$ cat config.mk
export PLATFORM = ihp-sg13g2
export DESIGN_NAME = seq_scan_ctrl
export DESIGN_NICKNAME = d
export VERILOG_FILES = /design/src/rtl/seq_scan_ctrl.sv
export SDC_FILE = /design/constraint.sdc
export NUM_CORES = 1
export LEC_CHECK = 0
export BUFFER_PORTS_ARGS = -buffer_cell sg13g2_buf_2
export CORE_MARGIN = 20
export CORE_UTILIZATION = 45
export DETAILED_ROUTE_END_ITERATION = 7
export GPL_TIMING_DRIVEN = 0
export HOLD_SLACK_MARGIN = 0.1
export PLACE_DENSITY = 0.65
export SLEW_MARGIN = 20
export SYNTH_ARGS = -nofsm -noshare
export SYNTH_HDL_FRONTEND = slang
export SYNTH_SLANG_ARGS = --single-unit
$ cat constraint.sdc
create_clock -name clk -period 1.95 [get_ports clk]
set_input_delay 0.0975 -clock clk [delete_from_list [all_inputs] [get_ports clk]]
set_output_delay 0.0975 -clock clk [all_outputs]
set_load 0.005 [all_outputs]
$ cat src/rtl/seq_scan_ctrl.sv
// seq_scan_ctrl: run controller for serial pattern detection.
//
// A start command in IDLE latches a pattern of up to PAT_W bits, its length,
// a match target and a bit budget. The controller then scans the qualified
// serial stream, pulses match per detection and counts matches. A run ends
// when the target is reached (hit=1), when the budget is exhausted (hit=0),
// or on abort (no done pulse).
//
// Build option: define SEQ_SCAN_OVERLAP_EN to let successive matches share
// stream bits. Left undefined, each match needs pat_len fresh bits.
//
// Ports:
//   clk        rising-edge clock
//   rst        asynchronous active-low reset
//   start      run request, honoured only in IDLE
//   abort      cancel the current run (SCAN or DONE)
//   pattern    pattern bits; bit pat_len-1 is the first bit received
//   pat_len    pattern length, clamped to PAT_W
//   target     match count that ends the run, 0 = unlimited
//   max_bits   bit budget, 0 = unlimited
//   x_valid    x is valid this cycle
//   x          serial data bit
//   busy       run in progress (SCAN or DONE)
//   match      one-cycle pulse per detected match
//   match_cnt  matches in the current or last run (saturating)
//   done       one-cycle run-complete pulse
//   hit        valid with done: 1 = target reached, 0 = budget exhausted

module seq_scan_ctrl #(
   parameter int unsigned PAT_W = 4,
   parameter int unsigned LEN_W = 3,
   parameter int unsigned CNT_W = 8
) (
   input  logic             clk,
   input  logic             rst,
   input  logic             start,
   input  logic             abort,
   input  logic [PAT_W-1:0] pattern,
   input  logic [LEN_W-1:0] pat_len,
   input  logic [CNT_W-1:0] target,
   input  logic [CNT_W-1:0] max_bits,
   input  logic             x_valid,
   input  logic             x,
   output logic             busy,
   output logic             match,
   output logic [CNT_W-1:0] match_cnt,
   output logic             done,
   output logic             hit
);

   typedef enum logic [1:0] {StIdle, StScan, StDone} state_e;

   state_e           state_q;
   logic [PAT_W-1:0] pat_q;
   logic [PAT_W-1:0] hist_q;
   logic [LEN_W-1:0] len_q;
   logic [LEN_W-1:0] fill_q;
   logic [CNT_W-1:0] tgt_q;
   logic [CNT_W-1:0] max_q;
   logic [CNT_W-1:0] bit_cnt_q;

   logic [LEN_W-1:0] len_in;
   logic [PAT_W-1:0] hist_d;
   logic [LEN_W-1:0] fill_inc;
   logic [LEN_W-1:0] fill_d;
   logic [PAT_W-1:0] len_mask;
   logic             is_match;
   logic [CNT_W-1:0] bit_cnt_d;
   logic [CNT_W-1:0] match_cnt_d;
   logic             term_hit;
   logic             term_budget;

   // Next-state values for one accepted sample in SCAN.
   always_comb begin
      len_in = (pat_len > LEN_W'(PAT_W)) ? LEN_W'(PAT_W) : pat_len;

      hist_d   = {hist_q[PAT_W-2:0], x};
      fill_inc = (fill_q < len_q) ? fill_q + LEN_W'(1) : fill_q;

      len_mask = '0;
      for (int i = 0; i < PAT_W; i++) begin
         len_mask[i] = (i < int'(len_q));
      end

      // Only the low len bits of history and pattern take part.
      is_match = (fill_inc >= len_q) && (((hist_d ^ pat_q) & len_mask) == '0);

`ifdef SEQ_SCAN_OVERLAP_EN
      fill_d = fill_inc;
`else
      fill_d = is_match ? '0 : fill_inc;
`endif

      bit_cnt_d   = (&bit_cnt_q) ? bit_cnt_q : bit_cnt_q + CNT_W'(1);
      match_cnt_d = (is_match && !(&match_cnt)) ? match_cnt + CNT_W'(1) : match_cnt;

      term_hit    = (tgt_q != '0) && (match_cnt_d == tgt_q);
      term_budget = (max_q != '0) && (bit_cnt_d == max_q);
   end

   always_ff @(posedge clk or negedge rst) begin
      if (!rst) begin
         state_q   <= StIdle;
         pat_q     <= '0;
         hist_q    <= '0;
         len_q     <= '0;
         fill_q    <= '0;
         tgt_q     <= '0;
         max_q     <= '0;
         bit_cnt_q <= '0;
         busy      <= 1'b0;
         match     <= 1'b0;
         match_cnt <= '0;
         done      <= 1'b0;
         hit       <= 1'b0;
      end else begin
         match <= 1'b0;
         done  <= 1'b0;
         unique case (state_q)
            StIdle: begin
               if (start) begin
                  pat_q     <= pattern;
                  len_q     <= len_in;
                  tgt_q     <= target;
                  max_q     <= max_bits;
                  hist_q    <= '0;
                  fill_q    <= '0;
                  bit_cnt_q <= '0;
                  match_cnt <= '0;
                  hit       <= 1'b0;
                  busy      <= 1'b1;
                  if (len_in == '0) begin
                     // Empty pattern: complete immediately without a hit.
                     state_q <= StDone;
                     done    <= 1'b1;
                  end else begin
                     state_q <= StScan;
                  end
               end
            end
            StScan: begin
               if (abort) begin
                  // Abort wins over a terminal sample; the sample is dropped.
                  state_q <= StIdle;
                  busy    <= 1'b0;
               end else if (x_valid) begin
                  hist_q    <= hist_d;
                  fill_q    <= fill_d;
                  bit_cnt_q <= bit_cnt_d;
                  match     <= is_match;
                  match_cnt <= match_cnt_d;
                  if (term_hit || term_budget) begin
                     state_q <= StDone;
                     done    <= 1'b1;
                     hit     <= term_hit;
                  end
               end
            end
            StDone: begin
               state_q <= StIdle;
               busy    <= 1'b0;
            end
            default: begin
               state_q <= StIdle;
               busy    <= 1'b0;
            end
         endcase
      end
   end

endmodule

Yosys cells after proc, flatten, opt, wreduce, memory -nomap -nowiden --
Cells that the tools add are included. W data, S select, Z words.
Cells by class: add/sub/neg operators 3, multipliers 0, divide/modulo/power cells 0, magnitude comparators 7, equal/unequal tests 10, shift operators 0, multiplexer cells 43, bitwise gates (word level) 2, reductions and logical operators 19
Operator list (count):
- $mux W8 | 7
- $pmux W8 S2 | 2
- $mux W3 | 9
- $add A8 B1 Y8 const B | 2
- $eq A8 B8 Y1 | 2
- $reduce_and A8 Y1 | 2
- $reduce_bool A8 Y1 | 2
- $mux W1 | 14
- $pmux W3 S2 | 2
- $mux W2 | 5
- $ne A2 B2 Y1 const B | 5
- $lt A1 B3 Y1 const A | 2
- $lt A2 B3 Y1 const A | 2
- $ne A3 B3 Y1 const B | 2
- $pmux W1 S2 | 3
- $reduce_and A5 Y1 | 1
- $and A4 B4 Y4 | 1
- $logic_and A1 B1 Y1 | 4
- $logic_not A4 Y1 | 1
- $pmux W2 S2 | 1
- $reduce_and A2 Y1 | 2
- $reduce_and A4 Y1 | 1
- $xor A4 B4 Y4 | 1
- $add A3 B1 Y3 const B | 1
- 10 further kinds | 10
Storage, ports and cells: register bits after elaboration 51, bits in latches 0, bits in writable memories 0, ROM bits 0, output and inout port bits 12, memories 0

Depth between registers and ports, before layout --
Gate-level depths: netlist (run 1).
depth after elaboration 13, gate-level depth with buffers 12, gate-level depth less buffers 9

Worst setup path before layout (run 1) --
OpenSTA, ideal clock, no wires.
path kind register to register, from register fill_q[1], to register hit, library setup time 0.119 ns, arrival 1.553 ns, required time 1.831 ns, slack 0.278 ns, stages on the path, launching flop included 10, path buffers 0, clock period less this slack 1.672 ns, path through dfrbpq_1 > nand2b_1 > a221oi_1 > nor4_2 > nand4_1 > mux2_1 > a22oi_1 > nor4_2 > o21ai_1 > a21o_1
On the way: word-level cells in the longest chain between the ends 12
Ends and longest elaborated chain:
- start: declaration | line 57 | logic [LEN_W-1:0] fill_q;
- start signal: assignment | line 148 | fill_q <= fill_d;
- $add A3 B1 Y3 / $lt A3 B3 Y1 (equally long branches) | line 78 | fill_inc = (fill_q < len_q) ? fill_q + LEN_W'(1) : fill_q;
- $mux W3 * | line 78
- $ge A3 B3 Y1 * | line 86 | is_match = (fill_inc >= len_q) && (((hist_d ^ pat_q) & len_mask) == '0);
- $logic_and A1 B1 Y1 * | line 86
- $logic_and A1 B1 Y1 * | line 95 | match_cnt_d = (is_match && !(&match_cnt)) ? match_cnt + CNT_W'(1) : match_cnt;
- $mux W8 * | line 95
- $eq A8 B8 Y1 * | line 97 | term_hit = (tgt_q != '0) && (match_cnt_d == tgt_q);
- $logic_and A1 B1 Y1 * | line 97
- $mux W1 | line 152 | if (term_hit || term_budget) begin
- $mux W1 | line 146 | end else if (x_valid) begin
- $mux W1 | line 142 | if (abort) begin
- $pmux W1 S2 | line 119 | unique case (state_q)
- end signal: assignment | line 155 | hit <= term_hit;
- end: declaration | line 48 | output logic hit
Every way passes the cells marked *; elsewhere a longest branch is shown, timed or not. The select of a mux whose other input is x is not followed. A chain may end at the register's enable or synchronous reset.

Worst setup path in the final report (run 1) --
from input port x, to register hit
On the way: word-level cells in the longest chain between the ends 12
Ends and longest elaborated chain:
- start: declaration | line 43 | input logic x,
- $xor A4 B4 Y4 * | line 86
- $and A4 B4 Y4 * | line 86
- $logic_not A4 Y1 * | line 86
- $logic_and A1 B1 Y1 * | line 86
- $logic_and A1 B1 Y1 * | line 95
- $mux W8 * | line 95
- $eq A8 B8 Y1 * | line 97
- $logic_and A1 B1 Y1 * | line 97
- $mux W1 | line 152
- $mux W1 | line 146
- $mux W1 | line 142
- $pmux W1 S2 | line 119
Marks and branches as above.

==> impl_metrics.json, run 1 <==
{
  "grt_max_degree": 9,
  "cts_buffer_depth": 2,
  "metal2_length_um": 6040,
  "seqPwrFrac_pct": 57.9,
  "vdd_drop_max_mv": 6.43,
  "end_kind": "flop",
  "gp_congestion": 0.482,
  "antenna_left": 0,
  "via_per_inst": 6.30,
  "die_area_mm2": 0.0225,
  "grt_util_metal3_pct": 10.9,
  "ys.flop_type": "dfrbpq_1",
  "clkSlewWorstSetupHoldPaths_ps": 50,
  "crit_chain": "dlygate4sd3_1 > buf_2 > xnor2_1 > nor2_1 > nor4_2 > buf_1 > nand4_1 > buf_4 > mux2_1 > a22oi_1 > nor4_2 > o21ai_1 > a21o_1",
  "io_pins": 41,
  "die_y_um": 150,
  "drv_fanout": 0,
  "well_tap_count": 0,
  "die_width_um": 150,
  "wl_metal3_um": 4810,
  "setup_violations": 0,
  "routed_wl_um": 11300,
  "synth_common_cells": "dfrbpq_1 (51), o21ai_1 (40), nor2_1 (22), nand2_1 (21)",
  "whs_ps": 230,
  "grt-ovfl-total": 0,
  "cpMostUsedCell": "nor4_2",
  "syn-num-nets": 365,
  "power_density_mw_per_mm2": 513,
  "ys_seq_elements": 51,
  "area_delta_synth_final_pct": 22.3,
  "worstMarginPinSlew_ps": 399,
  "place_hpwl_um": 8470,
  "yosysSeqAreaShare_pct": 46.0,
  "use_metal4_pct": 0,
  "h-tree-depth": 3,
  "power_frac_clock_pct": 12.1,
  "rsz0062_at_grt": "true",
  "p_comb_share_pct": 30.1,
  "grt_busiest_layer": "Metal2",
  "grt_first_pass_wirelength_um": 18100,
  "critical_path_class": "input pin to flop",
  "fin_cells": 448,
  "fill_cells": 637,
  "synth.avg_cell_area_um2": 16.2,
  "synth.cell_area_mm2": 0.00544,
  "cp_max_fo": 4,
  "fin_total_pwr_mw": 3.41,
  "netlist_instances": 336,
  "place_area_mm2": 0.00595,
  "fmaxAchievable_mhz": 519,
  "finClkSkew_ps": 5.90,
  "first_global_vias": 2863,
  "numCtsBuffers": 9,
  "first_pass_iters": 4,
  "power.share.switching_pct": 26.9,
  "yosys_warnings": 1,
  "p_leak_nw": 346,
  "grt_usage_pct": 7.15,
  "gr-usage-metal2_pct": 18.6,
  "start_util_pct": 46.9,
  "synth_top_area_share_pct": 46.0,
  "p_int_mw": 2.49,
  "final.period_utilization_pct": 98.8,
  "place_inst": 397,
  "finalInstanceArea_mm2": 0.00665,
  "metal4_wirelength_um": 421,
  "clock_latency_ps": 230,
  "ys_types": 32,
  "required_ps": 2070,
  "numClockSinks": 51,
  "diodes": 0,
  "synth_most_common_cell": "dfrbpq_1",
  "p_switching_mw": 0.916,
  "row_count": 28,
  "drive_gt1_share_pct": 14.7,
  "cp_slowest_stage_delay_ps": 360,
  "antenna_found_initial": 0,
  "cp_slowest_cell": "dlygate4sd3_1",
  "drt-initial-drc-count": 129,
  "cp_data_arrival_time_ps": 2050,
  "drcViolationCount": 0,
  "synth_top_area_cell": "dfrbpq_1",
  "io_buffer_count": 40,
  "worstSetupStartpointType": "input pin",
  "vias": 2821,
  "cts_tree": "built",
  "report.final.slew_viol_count": 0,
  "ys_top_cells_by_area": "dfrbpq_1 (46%), mux2_1 (6.7%), o21ai_1 (6.7%), a21oi_1 (3.3%), xnor2_1 (3.2%)",
  "hold_viol": 0,
  "hold_path.class": "input pin to async pin",
  "relSlewSlack_pct": 84.1,
  "cts-root-buf": "buf_4",
  "wl_per_cell_um": 25.2,
  "period_minus_slack_ps": 1930,
  "outcome": "finished clean",
  "nets": 474,
  "core_area_mm2": 0.0116,
  "cap_violations": 0
}
[metrics by stage]
stage	setup slack [ps]	setup TNS, ps	utilization (%)
4_1_cts	19.4	0	57.3
6_report	24.2	0	57.4
5_1_grt	-84.1	-234	57.4
3_5_place_dp	-150	-399	51.4
2_1_floorplan	278	0	-
3_3_place_gp	-139	-320	50.1
[power groups by stage]
| stage | clock network (mW) | registers [mW] | logic [mW] |
|---|---|---|---|
| 6_report | 0.411 | 1.97 | 1.03 |
| 5_1_grt | 0.465 | 2.00 | 1.12 |
| 2_1_floorplan | 0 | 1.93 | 0.723 |
| 3_5_place_dp | 0 | 1.99 | 0.939 |
| 4_1_cts | 0.425 | 1.97 | 1.01 |
| 3_3_place_gp | 0 | 1.98 | 0.886 |
[repair_timing]
action | in CTS | in global routing
endpoints found under the setup margin | 4 | 4
resized for setup | 2 | 4
pin swaps | 6 | 5
setup buffers | 10 | 1
hold buffers | 27 | 0
hold endpoints to repair | 29 | 0
[kinds of logic (layout without fill, tap and decap cells)]
logic type	Yosys count	after routing	share of synthesized area [%]
AND/OR/NAND/NOR	136	136	23.5
flip-flops	51	51	46.0
multiplexers	21	21	7.04
AO/OA/AOI/OAI	76	76	13.7
buffers and inverters	36	148	5.51
XOR/XNOR	16	16	4.27
[worst max-delay path: cells and delay by family]
kind,cells,cell delay [ps]
buf+inv,4,700
simple gates,4,660
compound gates,3,350
mux,1,140
xor+xnor,1,90
[metal layers]
metal / vias up / part of all wire [%]
Metal3: 73 / 43
Metal2: 1298 / 54
Metal1: 1450 / -
Metal5: - / 0
Metal4: 0 / 3.7
[placed cells by master, fill, tap and decap left out, types with 4 or more instances in the layout]
master | Yosys | layout
nor2b_1 | 10 | 10
nor4_1 | 5 | 5
dlygate4sd3_1 | 0 | 27
and2_1 | 15 | 15
and4_1 | 4 | 4
dfrbpq_1 | 51 | 49
a221oi_1 | 6 | 6
mux2_1 | 20 | 20
inv_1 | 20 | 25
nor2_1 | 22 | 22
buf_8 | 4 | 4
nand4_1 | 6 | 6
and3_1 | 5 | 5
nor3_1 | 14 | 14
a21oi_1 | 20 | 20
xor2_1 | 4 | 4
o21ai_1 | 40 | 40
nand2b_1 | 5 | 5
buf_2 | 1 | 42
a21o_1 | 4 | 4
buf_1 | 10 | 37
a22oi_1 | 6 | 6
xnor2_1 | 12 | 12
buf_4 | 1 | 13
nand2_1 | 21 | 21
nand3_1 | 18 | 18
[layout make-up]
cell class                 count  area (um2)  area share [%]
timing repair buffer          98        1050            15.7
inverter                      20         109            1.64
multi-input combinational    249        2640            39.7
buffer                        16         196            2.95
sequential                    51        2500            37.6
clock buffer                   9         131            1.96
clock inverter                 5        27.2           0.409
[state kept, by name (all words and copies together) (netlist names), 2 cells and up]
register	count
pat_q	4
max_q	8
match_cnt	8
fill_q	3
len_q	3
hist_q	3
bit_cnt_q	8
state_q	2
tgt_q	8
[path summary, 6_finish.rpt]
kind                                   startpoint                       end  slack [ps]  depth (start not counted)
setup / recovery                                x           hit$_DFFE_PN0P_          20                         13
hold / removal                                rst  match_cnt[7]$_DFFE_PN0P_         230                          2
setup reg to reg            fill_q[1]$_DFFE_PN0P_           hit$_DFFE_PN0P_          40                         11
hold reg to reg            state_q[1]$_DFFE_PN0P_          busy$_DFFE_PN0P_         310                          1
max in group asynchronous                     rst     fill_q[2]$_DFFE_PN0P_        1130                          4
min in group clk           state_q[1]$_DFFE_PN0P_          busy$_DFFE_PN0P_         310                          1
Power figures use the tool's default switching activity.
==> run 2, diff against run 1 <==
--- a/config.mk
+++ b/config.mk
@@ -5,13 +5,14 @@
 export SDC_FILE = /design/constraint.sdc
 export NUM_CORES = 1
 export LEC_CHECK = 0
+export ABC_AREA = 1
 export BUFFER_PORTS_ARGS = -buffer_cell sg13g2_buf_2
 export CORE_MARGIN = 20
 export CORE_UTILIZATION = 45
 export DETAILED_ROUTE_END_ITERATION = 7
 export GPL_TIMING_DRIVEN = 0
 export HOLD_SLACK_MARGIN = 0.1
-export PLACE_DENSITY = 0.65
+export PLACE_DENSITY = 0.66
 export SLEW_MARGIN = 20
 export SYNTH_ARGS = -nofsm -noshare
 export SYNTH_HDL_FRONTEND = slang
==> run 2 against run 1 <==
  * The run now ends with negative setup slack unresolved
  * Utilization grew 0.59 points
  * Critical path depth increased by 10
  * First-iteration DRC count shrank 30%
  * Sequential power increased by 2%
  * Fmax decreased by 2.4%
  * Non-clock buffer count shrank 13
  * Worst hold slack lost 110 ps
  * Wire length fell by 14%
  * Flip-flop and latch count unchanged
  * Largest cell class is now flip-flops and latches
==> impl_metrics.json, run 2 <==
{
  "place_hpwl_um": 7430,
  "core_area_mm2": 0.0108,
  "area_delta_synth_final_pct": 23.8,
  "fill_cells": 618,
  "die_y_um": 146,
  "die_width_um": 146,
  "first_global_vias": 2551,
  "place_inst": 391,
  "drv_fanout": 0,
  "yosys_warnings": 1,
  "clock_latency_ps": 230,
  "finClkSkew_ps": 2.01,
  "fin_ws_ps": -23.5,
  "required_ps": 2070,
  "layout_common_cells": "nand2_1 (56), inv_1 (45), dfrbpq_1 (45)",
  "crit_chain": "inv_4 > nand2_2 > nand3_1 > nand3_1 > nand2_1 > a21oi_1 > nand3_1 > nand2_2 > nand3_1 > buf_2 > nor2_2 > nand2_2 > nand2_2 > nand2b_1 > nand2_1 > nand3_1 > nor2_2 > nand2_2 > nand2_2 > nand2_2 > nand2_2 > nand2_2 > nand2_2",
  "preCtsSetupSlack_ps": -132,
  "well_tap_count": 0,
  "ys_top_cells_by_area": "dfrbpq_1 (49%), nand2_1 (9.1%), mux2_1 (5.0%), nand3_1 (5.0%), o21ai_1 (4.7%)",
  "final_common_cell": "nand2_1",
  "vias": 2476,
  "grt-ovfl-total": 0,
  "cts_buffer_depth": 2,
  "whs_path_depth": 4,
  "antenna_found_initial": 0,
  "synth_most_common_cell": "nand2_1",
  "vdd_drop_max_mv": 8.99,
  "synth_common_cells": "nand2_1 (63), dfrbpq_1 (51), inv_1 (40), nand3_1 (28), o21ai_1 (26)",
  "ys.flop_type": "dfrbpq_1",
  "end_kind": "flop",
  "synth_top_area_cell": "dfrbpq_1",
  "final.setup.tns_ps": -27.5,
  "grt_max_degree": 9,
  "fmaxAchievable_mhz": 507,
  "finalInstanceArea_mm2": 0.00625,
  "p_leak_nw": 313,
  "outcome": "finished, violations left",
  "report.final.slew_viol_count": 0,
  "cts-root-buf": "buf_4",
  "synth.avg_cell_area_um2": 15.0,
  "fin_cells": 445,
  "period_minus_slack_ps": 1970,
  "synth_top_area_share_pct": 49.5,
  "power_density_mw_per_mm2": 552,
  "antenna_left": 0,
  "drive_gt1_share_pct": 20.9,
  "crit_family": "simple AND/OR/NAND/NOR gates",
  "place_area_mm2": 0.00552,
  "clkSlewWorstSetupHoldPaths_ps": 50,
  "seq_area_mm2": 0.00251,
  "cp_max_fo": 4,
  "ys_types": 27,
  "numClockSinks": 51,
  "critical_path_class": "flop to flop",
  "hold_viol": 0,
  "die_area_mm2": 0.0213,
  "cap_violations": 0,
  "io_buffer_count": 40,
  "crit_start": "fill_q[2]$_DFFE_PN0P_",
  "rsz0062_at_grt": "true",
  "start_util_pct": 46.8,
  "nets": 471,
  "drt-initial-drc-count": 90,
  "h-tree-depth": 3,
  "hp-start": "abort",
  "hold_path.class": "input pin to flop",
  "reg2regPathDepth": 23,
  "cp_slowest_cell": "dfrbpq_2",
  "cts_tree": "built",
  "relSlewSlack_pct": 89.7,
  "wl_per_cell_um": 21.7,
  "netlist_instances": 336,
  "routed_wl_um": 9670,
  "setup_violations": 2,
  "io_pins": 41,
  "numCtsBuffers": 9,
  "synth.cell_area_mm2": 0.00505,
  "worstSetupStartpointType": "flop",
  "cpMostUsedCell": "nand2_2",
  "drcViolationCount": 0,
  "gp_congestion": 0.501,
  "ys_seq_elements": 51,
  "timing.rr.start": "fill_q[2]$_DFFE_PN0P_",
  "diodes": 0,
  "grt_first_pass_wirelength_um": 15400,
  "cp_data_arrival_time_ps": 2090,
  "row_count": 27,
  "final.period_utilization_pct": 101,
  "yosysSeqAreaShare_pct": 49.5,
  "multi_input_area_mm2": 0.00228,
  "grt_usage_pct": 6.32,
  "path_depth": 23,
  "cp_slowest_stage_delay_ps": 200,
  "fin_total_pwr_mw": 3.45,
  "via_per_inst": 5.56,
  "first_pass_iters": 4,
  "syn-num-nets": 365,
  "worst-path-buf-inv": 2,
  "violations": "negative setup slack",
  "worstMarginPinSlew_ps": 258
}
run 2: cell types whose count changed after synthesis, moves of 5 or more:
cell	change
and3_1	-5
nor2_2	+6
nor2b_1	-6
inv_1	+20
and2_1	-15
nand3_1	+10
nand2_1	+42
mux2_1	-6
nor3_1	-8
o21ai_1	-14
a221oi_1	-6
nand2_2	+14
run 2: area by class of cell:
type	instances	share of cell area, %
sequential	51	40.1
clock buffer	9	2.09
buffer	6	0.697
timing repair buffer	95	16.0
clock inverter	5	0.435
inverter	44	4.12
multi-input combinational	235	36.5
run 2: final timing paths:
kind,end,slack [ps]
hold / removal,match_cnt[6]$_DFFE_PN0P_,120
hold reg to reg,hit$_DFFE_PN0P_,300
max in group asynchronous,state_q[0]$_DFFE_PN0P_,1400
setup reg to reg,state_q[0]$_DFFE_PN0P_,-20
min in group asynchronous,match_cnt[4]$_DFFE_PN0P_,210
setup / recovery,state_q[0]$_DFFE_PN0P_,-20
run 2: cells by family after synthesis:
kind of cell	Yosys count	synth area share (%)
compound gates	50	9.34
buf+inv	50	5.90
xor+xnor	11	3.16
mux	14	5.03
simple gates	160	27.1
flops	51	49.5
run 2: report_power, final:
| part | internal (mW) | switching [mW] | total, mW |
|---|---|---|---|
| clock network | 0.178 | 0.229 | 0.408 |
| registers | 1.85 | 0.157 | 2.01 |
| logic | 0.484 | 0.552 | 1.04 |
| total | 2.51 | 0.939 | 3.45 |
run 2: metal layers:
| metal | track usage (%) | routed length, um | vias up | share of wire (%) |
|---|---|---|---|---|
| Metal5 | 0 | 0 | - | 0 |
| Metal4 | 0 | 132 | 0 | 1.4 |
| Metal1 | - | - | 1355 | - |
| Metal3 | 10.5 | 4450 | 27 | 46 |
| Metal2 | 15.4 | 5090 | 1094 | 53 |
run 2: worst register-to-register path, stage delays in order (launching register included):
cell and delay [ps]:
dfrbpq_2 200, inv_4 30, nand2_2 40, nand3_1 130, nand3_1 130, nand2_1 70, a21oi_1 70, nand3_1 90
nand2_2 70, nand3_1 130, buf_2 120, nor2_2 70, nand2_2 80, nand2_2 40, nand2b_1 50, nand2_1 40
nand3_1 100, nor2_2 90, nand2_2 70, nand2_2 40, nand2_2 80, nand2_2 40, nand2_2 40, nand2_2 30
run 2: what timing repair did:
action | CTS | global route
pin swaps | 5 | 8
setup endpoints to repair | 4 | 5
setup buffers | 5 | 9
resized for setup | 8 | 9
hold endpoints to repair | 24 | 0
hold buffers | 26 | 0
run 2: stage by stage:
stage	hold WS, ps	util, %
finish	118	58.0
CTS	103	57.1
detailed placement	275	51.2
global placement	273	50.2
floorplan	195	-
global route	114	58.0
==> run 3, diff against run 2 <==
--- a/config.mk
+++ b/config.mk
@@ -7,12 +7,14 @@
 export LEC_CHECK = 0
 export ABC_AREA = 1
 export BUFFER_PORTS_ARGS = -buffer_cell sg13g2_buf_2
+export CELL_PAD_IN_SITES_DETAIL_PLACEMENT = 0
+export CELL_PAD_IN_SITES_GLOBAL_PLACEMENT = 1
 export CORE_MARGIN = 20
 export CORE_UTILIZATION = 45
 export DETAILED_ROUTE_END_ITERATION = 7
 export GPL_TIMING_DRIVEN = 0
 export HOLD_SLACK_MARGIN = 0.1
-export PLACE_DENSITY = 0.66
+export PLACE_DENSITY_LB_ADDON = 0.1
 export SLEW_MARGIN = 20
 export SYNTH_ARGS = -nofsm -noshare
 export SYNTH_HDL_FRONTEND = slang
==> run 3 against run 2 <==
  * Sequential share of layout area fell by 1.2 points
  * Register-to-register slack worse by 210 ps
  * Clock skew is 2.3 ps higher
  * Design area grew 3.0%
  * Largest cell class unchanged
  * The flow still finishes with violations (negative setup slack)
  * Combinational power increased by 15%
==> impl_metrics.json, run 3 (synthesis gave the netlist of run 2 again) <==
{
  "cts_buffer_depth": 2,
  "cp_data_arrival_time_ps": 2270,
  "h-tree-depth": 3,
  "first_global_vias": 2682,
  "die_y_um": 146,
  "grt_usage_pct": 6.80,
  "wl_per_cell_um": 23.1,
  "end_kind": "flop",
  "area_delta_synth_final_pct": 27.5,
  "antenna_found_initial": 0,
  "hold_path.class": "input pin to flop",
  "antenna_left": 0,
  "nets": 495,
  "outcome": "finished, violations left",
  "gr-usage-metal2_pct": 16.1,
  "layout_common_cells": "nand2_1 (57), buf_2 (51), buf_1 (48)",
  "first_pass_iters": 4,
  "violations": "negative setup slack",
  "fmaxAchievable_mhz": 459,
  "fin_ws_ps": -229,
  "gp_congestion": 0.488,
  "final.setup.tns_ps": -965,
  "hold_viol": 0,
  "cap_violations": 0,
  "grt_busiest_layer": "Metal2",
  "die_width_um": 146,
  "io_buffer_count": 40,
  "place_hpwl_um": 7800,
  "finClkSkew_ps": 4.30,
  "well_tap_count": 0,
  "row_count": 27,
  "vias": 2622,
  "critical_path_class": "flop to flop",
  "grt_first_pass_wirelength_um": 16400,
  "final_common_cell": "nand2_1",
  "final.period_utilization_pct": 112,
  "die_area_mm2": 0.0213,
  "start_util_pct": 46.8,
  "vdd_drop_max_mv": 10.3,
  "grt-ovfl-total": 0,
  "rsz0062_at_grt": "true",
  "required_ps": 2040,
  "place_area_mm2": 0.00553,
  "finalInstanceArea_mm2": 0.00644,
  "drv_fanout": 0,
  "setup_violations": 5,
  "clock_latency_ps": 230,
  "use_metal4_pct": 0.303,
  "diodes": 0,
  "cp_slowest_stage_delay_ps": 210,
  "cts_tree": "built",
  "core_area_mm2": 0.0108,
  "cp_slowest_cell": "dfrbpq_2",
  "grt_util_metal3_pct": 11.4,
  "period_minus_slack_ps": 2180,
  "relSlewSlack_pct": 87.4,
  "report.final.slew_viol_count": 0,
  "worstMarginPinSlew_ps": 317,
  "routed_wl_um": 10800,
  "io_pins": 41,
  "worstSetupStartpointType": "flop",
  "via_per_inst": 5.59,
  "power_density_mw_per_mm2": 562,
  "drive_gt1_share_pct": 21.5,
  "crit_chain": "inv_4 > nand2_1 > nand3_1 > nand3_1 > buf_2 > buf_2 > buf_1 > buf_1 > buf_2 > buf_2 > buf_2 > buf_1 > buf_1 > buf_1 > buf_1 > buf_1 > buf_2 > buf_2 > buf_2 > buf_2 > buf_1 > buf_1 > nand4_1 > o21ai_1",
  "clkSlewWorstSetupHoldPaths_ps": 50,
  "cts-root-buf": "buf_4",
  "p_leak_nw": 309,
  "numClockSinks": 51,
  "drcViolationCount": 0,
  "grt_max_degree": 9,
  "drt-initial-drc-count": 143,
  "numCtsBuffers": 9,
  "cp_max_fo": 5
}
==> run 3: cell count changes in the layout (fill, tap and decap cells not counted) <==
cell | previous run | this run
dfrbpq_1 | 45 | 46
nand2_1 | 56 | 57
buf_1 | 33 | 48
nand2_2 | 22 | 21
buf_2 | 42 | 51
inv_2 | 1 | 2
dfrbpq_2 | 6 | 5
inv_1 | 45 | 44
==> run 3: final timing paths <==
path / depth (start not counted) / slack, ps / endpoint / from
worst max-delay path: 24 / -230 / fill_q[0]$_DFFE_PN0P_ / fill_q[1]$_DFFE_PN0P_
worst min-delay path: 4 / 150 / hist_q[1]$_DFFE_PN0P_ / abort
worst max register to register: 24 / -230 / fill_q[0]$_DFFE_PN0P_ / fill_q[1]$_DFFE_PN0P_
worst min register to register: 2 / 310 / hist_q[2]$_DFFE_PN0P_ / hist_q[2]$_DFFE_PN0P_
max in group asynchronous: 4 / 1190 / max_q[7]$_DFFE_PN0P_ / rst
min in group asynchronous: 2 / 190 / pat_q[2]$_DFFE_PN0P_ / rst
==> run 3: cell type report <==
class / count / area [um2]
Fill cell: 589 / 4340
Sequential cell: 51 / 2510
Multi-Input combinational cell: 235 / 2280
Timing Repair Buffer: 119 / 1190
Inverter: 44 / 259
Clock buffer: 9 / 131
Buffer: 6 / 43.5
Clock inverter: 5 / 27.2
==> run 3: routing by layer <==
| metal | vias to the layer above | wire (um) |
|---|---|---|
| Metal5 | - | 0 |
| Metal4 | 0 | 407 |
| Metal3 | 67 | 4880 |
| Metal2 | 1155 | 5560 |
| Metal1 | 1400 | - |
==> run 3: timing repair <==
item,4_1_cts,5_1_grt
setup buffers,27,12
hold buffers,26,0
endpoints found under the setup margin,4,9
pin swaps,7,9
hold endpoints to repair,24,0
resized for setup,11,13
==> run 3: stage by stage <==
| stage | hold slack (ps) | setup WS, ps | instances | utilization (%) | power (mW) |
|---|---|---|---|---|---|
| floorplan | 195 | 173 | 336 | - | 2.69 |
| global placement | 274 | -132 | 376 | 50.2 | 2.93 |
| detailed placement | 276 | -108 | 392 | 51.3 | 2.98 |
| CTS | 135 | 7.58 | 459 | 58.8 | 3.54 |
| global route | 143 | -339 | 469 | 59.7 | 3.79 |
| finish | 148 | -229 | 469 | 59.7 | 3.61 |
==> run 3: worst max-delay path, delay by kind of cell (launching register included) <==
kind                   cells  cell delay [ps]
AOI/OAI and AO/OA          1               80
buffers and inverters     19             1300
DFF                        1              210
and+or+nand+nor            4              430
==> run 3: report_power, final <==
group          internal [mW]  switching, mW
Combinational          0.554          0.642
Clock                  0.178          0.229
Sequential              1.85          0.161
